## config.mk

```make
export PLATFORM = asap7
export DESIGN_NAME = bounded_updown_counter_flat
export DESIGN_NICKNAME = d
export VERILOG_FILES = /design/src/rtl/bounded_updown_counter_if.sv /design/src/rtl/bounded_updown_counter.sv /design/src/flat_wrapper.sv
export SDC_FILE = /design/constraint.sdc
export NUM_CORES = 1
export LEC_CHECK = 0
export BUFFER_PORTS_ARGS = -buffer_cell BUFx2_ASAP7_75t_R
export CORE_MARGIN = 1
export CORE_UTILIZATION = 54
export CORNER = BC
export DETAILED_ROUTE_END_ITERATION = 6
export GPL_TIMING_DRIVEN = 0
export PLACE_DENSITY = 0.8
export SYNTH_ARGS = -nofsm -noshare
export SYNTH_HDL_FRONTEND = slang
export SYNTH_SLANG_ARGS = --single-unit
```

## constraint.sdc

```tcl
# times in ps, capacitances in fF
create_clock -name clk -period 260 [get_ports clk]
set_clock_uncertainty 20 [all_clocks]
set_input_delay 13 -clock clk [delete_from_list [all_inputs] [get_ports clk]]
set_output_delay 13 -clock clk [all_outputs]
set_load 2 [all_outputs]
```

## src/rtl/bounded_updown_counter_if.sv

```systemverilog
// Control and status bundle for bounded_updown_counter.
// The master side drives the count controls and the slave (the counter) returns
// the registered count and the status flags.
interface bounded_updown_counter_if #(
  parameter int WIDTH = 6
) ();
  logic             en;
  logic             up;
  logic             load;
  logic [WIDTH-1:0] load_val;
  logic [WIDTH-1:0] q;
  logic             tc;
  logic             wrap;
  logic             load_err;

  modport master (
    output en, up, load, load_val,
    input  q, tc, wrap, load_err
  );

  modport slave (
    input  en, up, load, load_val,
    output q, tc, wrap, load_err
  );
endinterface

```

## src/rtl/bounded_updown_counter.sv

```systemverilog
// Bounded up/down modulo counter over the closed range [LOW, HIGH].
// Per edge the priority is rst > load > en > hold. A load is clamped into the
// range and flagged on load_err; running past either end wraps and is flagged
// on wrap. Both flags are one-cycle registered pulses. tc is combinational so
// that a second counter can be cascaded by driving its en from this tc.
// The interface instance must be built with the same WIDTH as this module.
module bounded_updown_counter #(
  parameter int WIDTH   = 6,
  parameter int LOW     = 10,
  parameter int HIGH    = 35,
  parameter int RST_VAL = 35
) (
  input  logic                   clk,
  input  logic                   rst,
  bounded_updown_counter_if.slave bus
);

  // Reject parameter sets that would let q leave the range or not fit WIDTH.
  if (LOW < 0 || LOW >= HIGH) begin : g_bad_bounds
    $error("bounded_updown_counter: need 0 <= LOW < HIGH");
  end
  if (longint'(HIGH) > (longint'(1) << WIDTH) - 1) begin : g_bad_width
    $error("bounded_updown_counter: HIGH does not fit in WIDTH bits");
  end
  if (RST_VAL < LOW || RST_VAL > HIGH) begin : g_bad_rst_val
    $error("bounded_updown_counter: RST_VAL outside [LOW, HIGH]");
  end

  localparam logic [WIDTH-1:0] LOW_Q  = WIDTH'(LOW);
  localparam logic [WIDTH-1:0] HIGH_Q = WIDTH'(HIGH);
  localparam logic [WIDTH-1:0] RST_Q  = WIDTH'(RST_VAL);

  logic [WIDTH-1:0] q;
  logic [WIDTH-1:0] q_next;
  logic             wrap;
  logic             wrap_next;
  logic             load_err;
  logic             load_err_next;

  // Next count and flags from load/en/up; reset is applied in the register.
  always_comb begin
    // NOTE: every output gets a default first so no path leaves it unassigned,
    // which would otherwise infer a latch.
    q_next        = q;
    wrap_next     = 1'b0;
    load_err_next = 1'b0;
    if (bus.load) begin
      if (bus.load_val < LOW_Q) begin
        q_next        = LOW_Q;
        load_err_next = 1'b1;
      end else if (bus.load_val > HIGH_Q) begin
        q_next        = HIGH_Q;
        load_err_next = 1'b1;
      end else begin
        q_next = bus.load_val;
      end
    end else if (bus.en) begin
      // The bound test comes first, so +1 / -1 can never overflow WIDTH bits.
      if (bus.up) begin
        if (q == HIGH_Q) begin
          q_next    = LOW_Q;
          wrap_next = 1'b1;
        end else begin
          q_next = q + 1'b1;
        end
      end else begin
        if (q == LOW_Q) begin
          q_next    = HIGH_Q;
          wrap_next = 1'b1;
        end else begin
          q_next = q - 1'b1;
        end
      end
    end
  end

  // State register with synchronous reset; rst overrides load and en.
  always_ff @(posedge clk) begin
    // NOTE: non-blocking assignments so every register samples pre-edge values.
    if (rst) begin
      q        <= RST_Q;
      wrap     <= 1'b0;
      load_err <= 1'b0;
    end else begin
      q        <= q_next;
      wrap     <= wrap_next;
      load_err <= load_err_next;
    end
  end

  assign bus.q        = q;
  assign bus.wrap     = wrap;
  assign bus.load_err = load_err;
  assign bus.tc       = bus.en & ((bus.up & (q == HIGH_Q)) | (~bus.up & (q == LOW_Q)));

endmodule
```

## src/flat_wrapper.sv

```systemverilog
// flat-port wrapper written by rule: the top's interface ports become plain ports
module bounded_updown_counter_flat 
#(
  parameter int WIDTH   = 6,
  parameter int LOW     = 10,
  parameter int HIGH    = 35,
  parameter int RST_VAL = 35
)
  (clk, rst, bus_en, bus_up, bus_load, bus_load_val, bus_q, bus_tc, bus_wrap, bus_load_err);
  bounded_updown_counter_if #(.WIDTH(WIDTH)) bus_i ();
  input  logic clk;
  input  logic rst;
  input wire logic [$bits(bus_i.en)-1:0] bus_en;
  input wire logic [$bits(bus_i.up)-1:0] bus_up;
  input wire logic [$bits(bus_i.load)-1:0] bus_load;
  input wire logic [$bits(bus_i.load_val)-1:0] bus_load_val;
  output wire logic [$bits(bus_i.q)-1:0] bus_q;
  output wire logic [$bits(bus_i.tc)-1:0] bus_tc;
  output wire logic [$bits(bus_i.wrap)-1:0] bus_wrap;
  output wire logic [$bits(bus_i.load_err)-1:0] bus_load_err;
  assign bus_i.en = bus_en;
  assign bus_i.up = bus_up;
  assign bus_i.load = bus_load;
  assign bus_i.load_val = bus_load_val;
  assign bus_q = bus_i.q;
  assign bus_tc = bus_i.tc;
  assign bus_wrap = bus_i.wrap;
  assign bus_load_err = bus_i.load_err;
  bounded_updown_counter #(.WIDTH(WIDTH), .LOW(LOW), .HIGH(HIGH), .RST_VAL(RST_VAL)) u_core (.clk(clk), .rst(rst), .bus(bus_i));
endmodule
```

==> flow_metrics.py, run 1 <==
metrics = {
    "run_status": {
        "status": "complete, no violations",
    },
    "clock_tree": {
        "clkTransAtPathRegs_ps": 11,
        "cts-resized-gates": 0,
        "clkSinkCount": 8,
        "cts_tree": "done",
        "cts.root.buffer_cell": "BUFx2",
        "h-tree-depth": 1,
        "cts_buffers": 3,
        "clk_latency_ps": 27,
        "clk_path_buf_depth": 2,
    },
    "routing": {
        "drt_iter0_drc": 33,
        "routed_via_density": 6.18,
        "dr.pass1.iters": 3,
        "finalWirelength_um": 250,
        "route.detailed.drc": 0,
        "vias": 1032,
        "detail_route.wl_per_cell_um": 1.50,
        "final_antenna_net_count": 0,
    },
    "sta": {
        "setup_violations": 0,
        "max_freq_ghz": 4.53,
        "min_period_over_period_pct": 84.8,
        "worst_pin_slew_ps": 31.8,
        "rsz0062_at_grt": "no",
        "finalCriticalPeriod_ps": 221,
        "drv_slew": 0,
        "slew_headroom_pct": 90.1,
        "finalHoldViolations": 0,
        "final.setup.tns_ps": 0,
    },
    "grt": {
        "globalRouteOverflowTotal": 0,
        "grt.total_usage_pct": 7.36,
        "grt_pass1_wl_um": 424,
        "grt_pass1_vias": 1042,
        "grt_max_degree": 11,
    },
    "synth": {
        "yosys.area.top_type": "DFFHQNx1",
        "syn_nets": 117,
        "netlist_instances": 106,
        "yosys.cell_types.count": 34,
        "synthTopCellsByCount": "12 x INVx1, 10 x AO21x1, 8 x DFFHQNx1, 8 x OR3x1, 7 x AND3x1",
        "async_flop_share_pct": 0,
        "yosysWarnings": 1,
        "syn_avg_cell_area_um2": 0.112,
        "ys_seq_area_share_pct": 19.6,
        "synthTopCellsByArea": "DFFHQNx1 20%, AO21x1 7.4%, OR3x1 5.9%",
        "netlist_area_um2": 11.9,
        "synth.ff_latch_count": 8,
        "yosysTopAreaCellShare_pct": 19.6,
        "synthMostInstantiatedCell": "INVx1",
        "synth_flop_cell": "DFFHQNx1",
    },
    "setup_path": {
        "critPathMaxFanout": 10,
        "end_kind": "output port",
        "path_class": "reg -> out",
        "cp-start-kind": "register",
        "arrival_ps": 188,
        "critical_path_buf_inv_count": 2,
        "cp.required_ps": 227,
        "cp_slowest_stage_delay_ps": 39,
        "worstPathCellList": "BUFx6f > AND3x2 > AND4x1 > AO21x1 > AND2x2 > BUFx2",
        "critical_path.top_delay_family": "simple AND/OR/NAND/NOR gates",
        "cpMaxStageDelayCell": "DFFHQNx1",
    },
    "pwr": {
        "vdd_drop_max_mv": 4.79,
        "p_leak_nw": 9.61,
        "pwr_density_cell_mw_per_mm2": 10400,
    },
    "floorplan": {
        "core-area_um2": 21.3,
        "start_util_pct": 55.7,
        "die-area_um2": 44.8,
        "dieHeight_um": 6.69,
        "die_width_um": 6.69,
        "core.rowCount": 17,
        "pin_count": 20,
    },
    "finish": {
        "num_antenna_cells": 0,
        "drive_above_1_share_pct": 44.4,
        "final_area_um2": 14.8,
        "fill_cells": 136,
        "area_growth_pct": 24.9,
        "finalNetCount": 146,
    },
    "place": {
        "gp_congestion": 0.508,
        "dp_hpwl_um": 197,
        "io_buffers": 17,
        "placed_cell_area_um2": 14.1,
    },
    "job": {
        "cap_violations": 0,
    },
    "worst_hold_path": {
        "hp-class": "in -> reg",
    },
}
layout make-up:
class,count,area (µm²),share of cell area [%]
Buffer,8,0.860,5.80
Inverter,15,0.714,4.81
Timing Repair Buffer,24,1.75,11.8
Multi-Input combinational cell,75,7.98,53.7
Clock buffer,3,0.219,1.47
Sequential cell,8,2.33,15.7
Tap cell,34,0.991,6.68
path summary, 6_finish.rpt:
check	start	slack [ps]	cells past startpoint	to
setup / recovery	u_core.bus.q[0]	39	6	bus_tc
hold / removal	bus_load	3	3	u_core.bus.q[4]
setup reg to reg	u_core.bus.q[1]	70	7	u_core.bus.q[2]
hold reg to reg	u_core.bus.q[3]	63	3	u_core.bus.q[5]
power breakdown:
group          total (mW)  switching [mW]  internal [mW]
registers          0.0523         0.00204         0.0503
clock network      0.0303          0.0149         0.0154
logic              0.0716          0.0357         0.0359
tightest hold or removal path, cell delays in order:
cell     delay, ps
BUFx2           12
AND3x1          13
OA211x2         22
sequential cells by signal, summed over array words and instances (netlist names):
name	flops
u_core.bus.load_err	1
u_core.bus.q	6
u_core.bus.wrap	1
routing by layer:
layer / wire length [µm] / global-route usage, % / up-vias
M2: 87 / 15.8 / 540
M3: 128 / 15.6 / 46
M6: 0 / 0 / 0
M7: 0 / 0 / -
M4: 20 / 1.65 / 13
M5: 13 / 2.69 / 0
M1: - / - / 433
kinds of logic after synthesis:
logic type	count (synthesis)	share of synthesized area, %
flip-flops	8	19.6
buffers and inverters	23	13.3
XOR/XNOR	4	5.52
AND/OR/NAND/NOR	43	34.8
AO/OA/AOI/OAI	28	26.7
placed cells by master, fill, tap and decap left out, types with 3 or more instances in the layout:
cell type,count
INVx1,12
AND2x2,3
OA211x2,5
NAND2x1,3
BUFx6f,3
OA21x2,3
DFFHQNx1,8
NOR2x1,4
OR4x1,6
OR3x1,8
AND3x1,7
AO21x1,10
XNOR2x2,3
OAI21x1,4
BUFx2,30
AND4x1,3
stage by stage:
| step | total power, mW | setup slack [ps] | hold slack [ps] | cells | utilization, % |
|---|---|---|---|---|---|
| finish | 0.154 | 39.4 | 2.51 | 167 | 69.6 |
| global placement | 0.122 | 68.1 | 7.05 | 157 | 66.2 |
| CTS | 0.155 | 40.3 | 2.65 | 167 | 69.6 |
| global route | 0.159 | 34.9 | 2.85 | 167 | 69.6 |
| detailed placement | 0.123 | 66.5 | 6.96 | 157 | 66.2 |
| floorplan | 0.109 | 72.9 | -12.3 | 106 | - |
repair_timing:
action	4_1_cts	5_1_grt
hold buffers	7	0
endpoints found under the setup margin	0	0
setup buffers	0	0
endpoints found under the hold margin	7	0
Power figures use the tool's default switching activity.
==> run 2: changes to the inputs <==
- CORE_ASPECT_RATIO: unset -> 1.4
- CORE_UTILIZATION: 54 -> 49
- PLACE_DENSITY: 0.8 -> 0.77
- clock period: 260 -> 190 ps (I/O delays scaled with it)
==> run 2 against run 1 <==
Net effect:
- the flow now finishes with violations (setup timing)
- flip-flop and latch count unchanged
- final cell count up 14%
- sequential power rose by 37%
- final area is 14% higher
- count of clock-buffer cells in the layout unchanged
- non-clock buffer count is 16 higher
- power rose by 50%
- first-iteration DRC count up 15%
- largest cell class unchanged
- largest power group unchanged
- highest routed layer unchanged
==> flow_metrics.py, run 2 (synthesized netlist as in run 1, its figures left out) <==
metrics = {
    "run_status": {
        "status": "complete, but fails checks",
        "violations": "setup timing",
    },
    "pwr": {
        "vdd_drop_max_mv": 5.96,
        "pwr_density_cell_mw_per_mm2": 13700,
        "p_leak_nw": 11.2,
    },
    "clock_tree": {
        "h-tree-depth": 1,
        "cts_buffers": 3,
        "clk_latency_ps": 27,
        "clkTransAtPathRegs_ps": 11,
        "cts_tree": "done",
        "clk_path_buf_depth": 2,
        "clkSinkCount": 8,
        "cts.root.buffer_cell": "BUFx2",
    },
    "floorplan": {
        "pin_count": 20,
        "core.rowCount": 21,
        "die-area_um2": 48.2,
        "start_util_pct": 51.1,
        "dieHeight_um": 7.83,
        "die_width_um": 6.16,
        "core-area_um2": 23.3,
    },
    "setup_path": {
        "cpMaxStageDelayCell": "DFFHQNx1",
        "critical_path_buf_inv_count": 2,
        "cp-start-kind": "register",
        "critical_path.top_delay_family": "simple AND/OR/NAND/NOR gates",
        "arrival_ps": 172,
        "cp_slowest_stage_delay_ps": 38,
        "worstPathCellList": "BUFx6f > AND3x4 > AND4x1 > AO21x1 > AND2x2 > BUFx3",
        "r2r_slack_ps": -8,
        "cp.required_ps": 161,
        "path_class": "reg -> out",
        "critPathMaxFanout": 3,
        "end_kind": "output port",
    },
    "sta": {
        "fin_ws_ps": -11.9,
        "max_freq_ghz": 4.95,
        "slew_headroom_pct": 89.4,
        "whs_ps": 2.02,
        "rsz0062_at_grt": "yes",
        "drv_slew": 0,
        "min_period_over_period_pct": 106,
        "worst_pin_slew_ps": 34.0,
        "setup_violations": 3,
        "finalHoldViolations": 0,
        "finalCriticalPeriod_ps": 202,
    },
    "grt": {
        "grt_pass1_vias": 1108,
        "globalRouteOverflowTotal": 0,
        "grt_max_degree": 11,
        "grt.total_usage_pct": 7.55,
        "grt_pass1_wl_um": 458,
    },
    "place": {
        "dp_hpwl_um": 195,
        "dpl_worst_slack_ps": -1.79,
        "io_buffers": 17,
        "gp_congestion": 0.509,
        "place_inst": 165,
    },
    "routing": {
        "final_antenna_net_count": 0,
        "routed_via_density": 5.91,
        "route.detailed.drc": 0,
        "detail_route.wl_per_cell_um": 1.42,
        "vias": 1129,
        "finalWirelength_um": 272,
        "drt_iter0_drc": 38,
        "dr.pass1.iters": 3,
    },
    "finish": {
        "layout_common_cells": "33 x BUFx2, 12 x INVx1, 11 x BUFx3",
        "stdcell_count": 191,
        "layout_commonest_cell": "BUFx2",
        "largest_reg_flops": 6,
        "finalNetCount": 162,
        "num_antenna_cells": 0,
        "largest-register": "u_core.bus.q",
        "drive_above_1_share_pct": 51.0,
        "largest_registers": "u_core.bus.q: 6 flops, u_core.bus.load_err: 1 flops, u_core.bus.wrap: 1 flops",
        "area_growth_pct": 42.2,
    },
    "job": {
        "cap_violations": 0,
    },
    "worst_hold_path": {
        "hp-class": "in -> reg",
    },
}
-- run 2: cell types whose count changed in the layout (fill, tap and decap cells not counted), sizes merged --
| cell | before | now |
|---|---|---|
| BUF | 35 | 51 |
-- run 2: path summary, 6_finish.rpt --
| kind | endpoint | start | cells after the start |
|---|---|---|---|
| setup / recovery | bus_tc | u_core.bus.q[0] | 6 |
| hold / removal | u_core.bus.wrap | bus_en | 3 |
| setup reg to reg | u_core.bus.q[1] | u_core.bus.q[1] | 7 |
| hold reg to reg | u_core.bus.q[5] | u_core.bus.q[3] | 3 |
-- run 2: stage by stage --
step                      TNS [ps]  util [%]  power, mW  instance area [µm²]
final                        -27.0      72.6      0.232                 16.9
after global routing         -38.3      72.6      0.239                 16.9
after CTS                    -22.9      71.0      0.226                 16.5
after detailed placement     -3.27      61.7      0.167                 14.3
after global placement       -2.70      61.7      0.167                 14.3
after floorplan                  0         -      0.149                 11.9
-- run 2: timing repair --
item	CTS	global route
endpoints found under the setup margin	1	5
hold buffers	11	0
endpoints found under the hold margin	8	0
resized for setup	7	1
setup buffers	8	4
pin swaps	8	1
-- run 2: routing by layer --
layer	up-vias	wire length, µm	track usage [%]	part of all wire [%]
M7	-	0	0	0
M6	0	0	0	0
M5	0	9	2.64	3.3
M4	14	17	1.38	6.3
M3	55	158	17.6	58
M2	596	87	14.5	32
M1	464	-	-	-
-- run 2: power by group --
part | internal (mW) | switching (mW)
Sequential | 0.0689 | 0.00254
Clock | 0.0211 | 0.0199
Combinational | 0.0649 | 0.0545
-- run 2: tightest hold or removal path, delay by kind of cell --
| kind | cells | cell delay [ps] |
|---|---|---|
| buf+inv | 1 | 18 |
| simple gates | 2 | 32 |
-- run 2: area by class of cell --
| cell class | count | area, µm² |
|---|---|---|
| plain buffers | 8 | 0.860 |
| clock buffers | 3 | 0.219 |
| fillers | 137 | 6.37 |
| inverters | 15 | 0.729 |
| multi-input cells | 75 | 8.25 |
| flip-flops and latches | 8 | 2.33 |
| well taps | 42 | 1.22 |
| repair buffers | 40 | 3.28 |
==> run 3: changes to the inputs <==
- PLACE_DENSITY: 0.77 -> unset
- PLACE_DENSITY_LB_ADDON: unset -> 0.05
- clock period: 190 -> 160 ps (I/O delays scaled with it)
==> run 3 against run 2 <==
Net effect:
- the run still ends with setup timing unresolved
- register-to-register slack worse by 25 ps
- count of clock-buffer cells in the layout is the same
- critical path depth is the same
- first-iteration DRC count down 53%
- worst hold slack got worse by 0.80 ps
- highest routed layer unchanged
==> flow_metrics.py, run 3 (synthesized netlist as in run 1, its figures left out) <==
metrics = {
    "grt": {
        "grt_max_degree": 11,
        "grt_pass1_vias": 1092,
        "grt_pass1_wl_um": 431,
        "globalRouteOverflowTotal": 0,
        "grt.total_usage_pct": 7.04,
    },
    "place": {
        "dpl_worst_slack_ps": -30.6,
        "io_buffers": 17,
        "dp_hpwl_um": 196,
        "gp_congestion": 0.505,
        "place_inst": 165,
    },
    "floorplan": {
        "pin_count": 20,
        "dieHeight_um": 7.83,
        "core-area_um2": 23.3,
        "core.rowCount": 21,
        "die-area_um2": 48.2,
        "start_util_pct": 51.1,
        "die_width_um": 6.16,
    },
    "finish": {
        "layout_commonest_cell": "BUFx2",
        "area_growth_pct": 38.5,
        "drive_above_1_share_pct": 49.0,
        "largest_reg_flops": 6,
        "stdcell_count": 187,
        "layout_common_cells": "33 x BUFx2, 12 x INVx1, 10 x AO21x1",
        "largest-register": "u_core.bus.q",
        "largest_registers": "u_core.bus.q: 6 flops, u_core.bus.load_err: 1 flops, u_core.bus.wrap: 1 flops",
        "finalNetCount": 158,
        "num_antenna_cells": 0,
        "fill_cells": 141,
    },
    "clock_tree": {
        "clk_latency_ps": 27,
        "h-tree-depth": 1,
        "cts_buffers": 3,
        "clkSinkCount": 8,
        "cts.root.buffer_cell": "BUFx2",
        "clk_path_buf_depth": 2,
        "clkTransAtPathRegs_ps": 11,
        "cts_tree": "done",
    },
    "setup_path": {
        "worstPathCellList": "BUFx3 > AND3x4 > AND4x1 > AO21x1 > AND2x2 > BUFx3",
        "end_kind": "output port",
        "cp_slowest_stage_delay_ps": 42,
        "path_common_cell": "BUFx3",
        "cp-start-kind": "register",
        "cp.required_ps": 132,
        "arrival_ps": 176,
        "cpMaxStageDelayCell": "DFFHQNx1",
        "critPathMaxFanout": 3,
        "path_class": "reg -> out",
    },
    "pwr": {
        "pwr_density_cell_mw_per_mm2": 16200,
        "vdd_drop_max_mv": 8.67,
        "p_leak_nw": 11.1,
    },
    "routing": {
        "detail_route.wl_per_cell_um": 1.39,
        "dr.pass1.iters": 2,
        "route.detailed.drc": 0,
        "drt_iter0_drc": 18,
        "finalWirelength_um": 260,
        "routed_via_density": 5.90,
        "final_antenna_net_count": 0,
        "vias": 1104,
    },
    "sta": {
        "fin_ws_ps": -44.2,
        "setup_violations": 7,
        "drv_slew": 0,
        "max_freq_ghz": 4.90,
        "rsz0062_at_grt": "yes",
        "min_period_over_period_pct": 128,
        "worst_pin_slew_ps": 34.3,
        "finalHoldViolations": 0,
        "slew_headroom_pct": 89.3,
        "finalCriticalPeriod_ps": 204,
    },
    "run_status": {
        "violations": "setup timing",
        "status": "complete, but fails checks",
    },
    "job": {
        "cap_violations": 0,
    },
    "worst_hold_path": {
        "hp-class": "in -> reg",
    },
}
[run 3: per-layer routing]
metal,global-route usage [%],routed length (µm),part of all wire (%)
M5,2.92,12,4.6
M4,0.645,16,6.2
M2,13.5,89,34
M7,0,0,0
M6,0,0,0
M3,16.5,140,54
[run 3: stage by stage]
stage | power (mW) | utilization, % | TNS [ps] | area [µm²] | hold WS (ps)
4_1_cts | 0.266 | 70.4 | -184 | 16.4 | 0.110
6_report | 0.266 | 70.7 | -183 | 16.5 | 1.22
3_3_place_gp | 0.198 | 61.7 | -168 | 14.3 | 2.21
3_5_place_dp | 0.199 | 61.7 | -172 | 14.3 | 1.86
2_1_floorplan | 0.177 | - | -115 | 11.9 | -17.3
5_1_grt | 0.274 | 70.7 | -206 | 16.5 | 0.891
[run 3: timing repair]
action                                 CTS  global route
endpoints found under the hold margin    8             0
hold buffers                            11             0
gates cloned                             1             0
pin swaps                                6             1
setup endpoints to repair                7             7
setup buffers                            6             1
resized for setup                        9             0
[run 3: path summary, 6_finish.rpt]
| kind | from | end | slack (ps) | depth (start not counted) |
|---|---|---|---|---|
| max | u_core.bus.q[2] | bus_tc | -44 | 6 |
| min | bus_up | u_core.bus.q[5] | 1 | 3 |
| max reg2reg | u_core.bus.q[2] | u_core.bus.q[1] | -33 | 7 |
| min reg2reg | u_core.bus.q[3] | u_core.bus.q[5] | 65 | 3 |
[run 3: layout make-up]
class	instances	area [µm²]	share of cell area [%]
tap	42	1.22	7.44
sequential	8	2.33	14.2
buffer	8	0.860	5.23
clock buffer	3	0.219	1.33
multi-input combinational	75	8.08	49.1
inverter	15	0.744	4.52
timing repair buffer	36	3.00	18.2
[run 3: critical path: cells and delay by family (launching register included)]
| family | cells | cell delay (ps) |
|---|---|---|
| buf+inv | 2 | 29 |
| flops | 1 | 42 |
| compound gates | 1 | 17 |
| simple gates | 3 | 60 |
[run 3: report_power, final]
group	switching, mW	internal, mW
combinational	0.0618	0.0713
clock	0.0236	0.0250
sequential	0.00293	0.0818
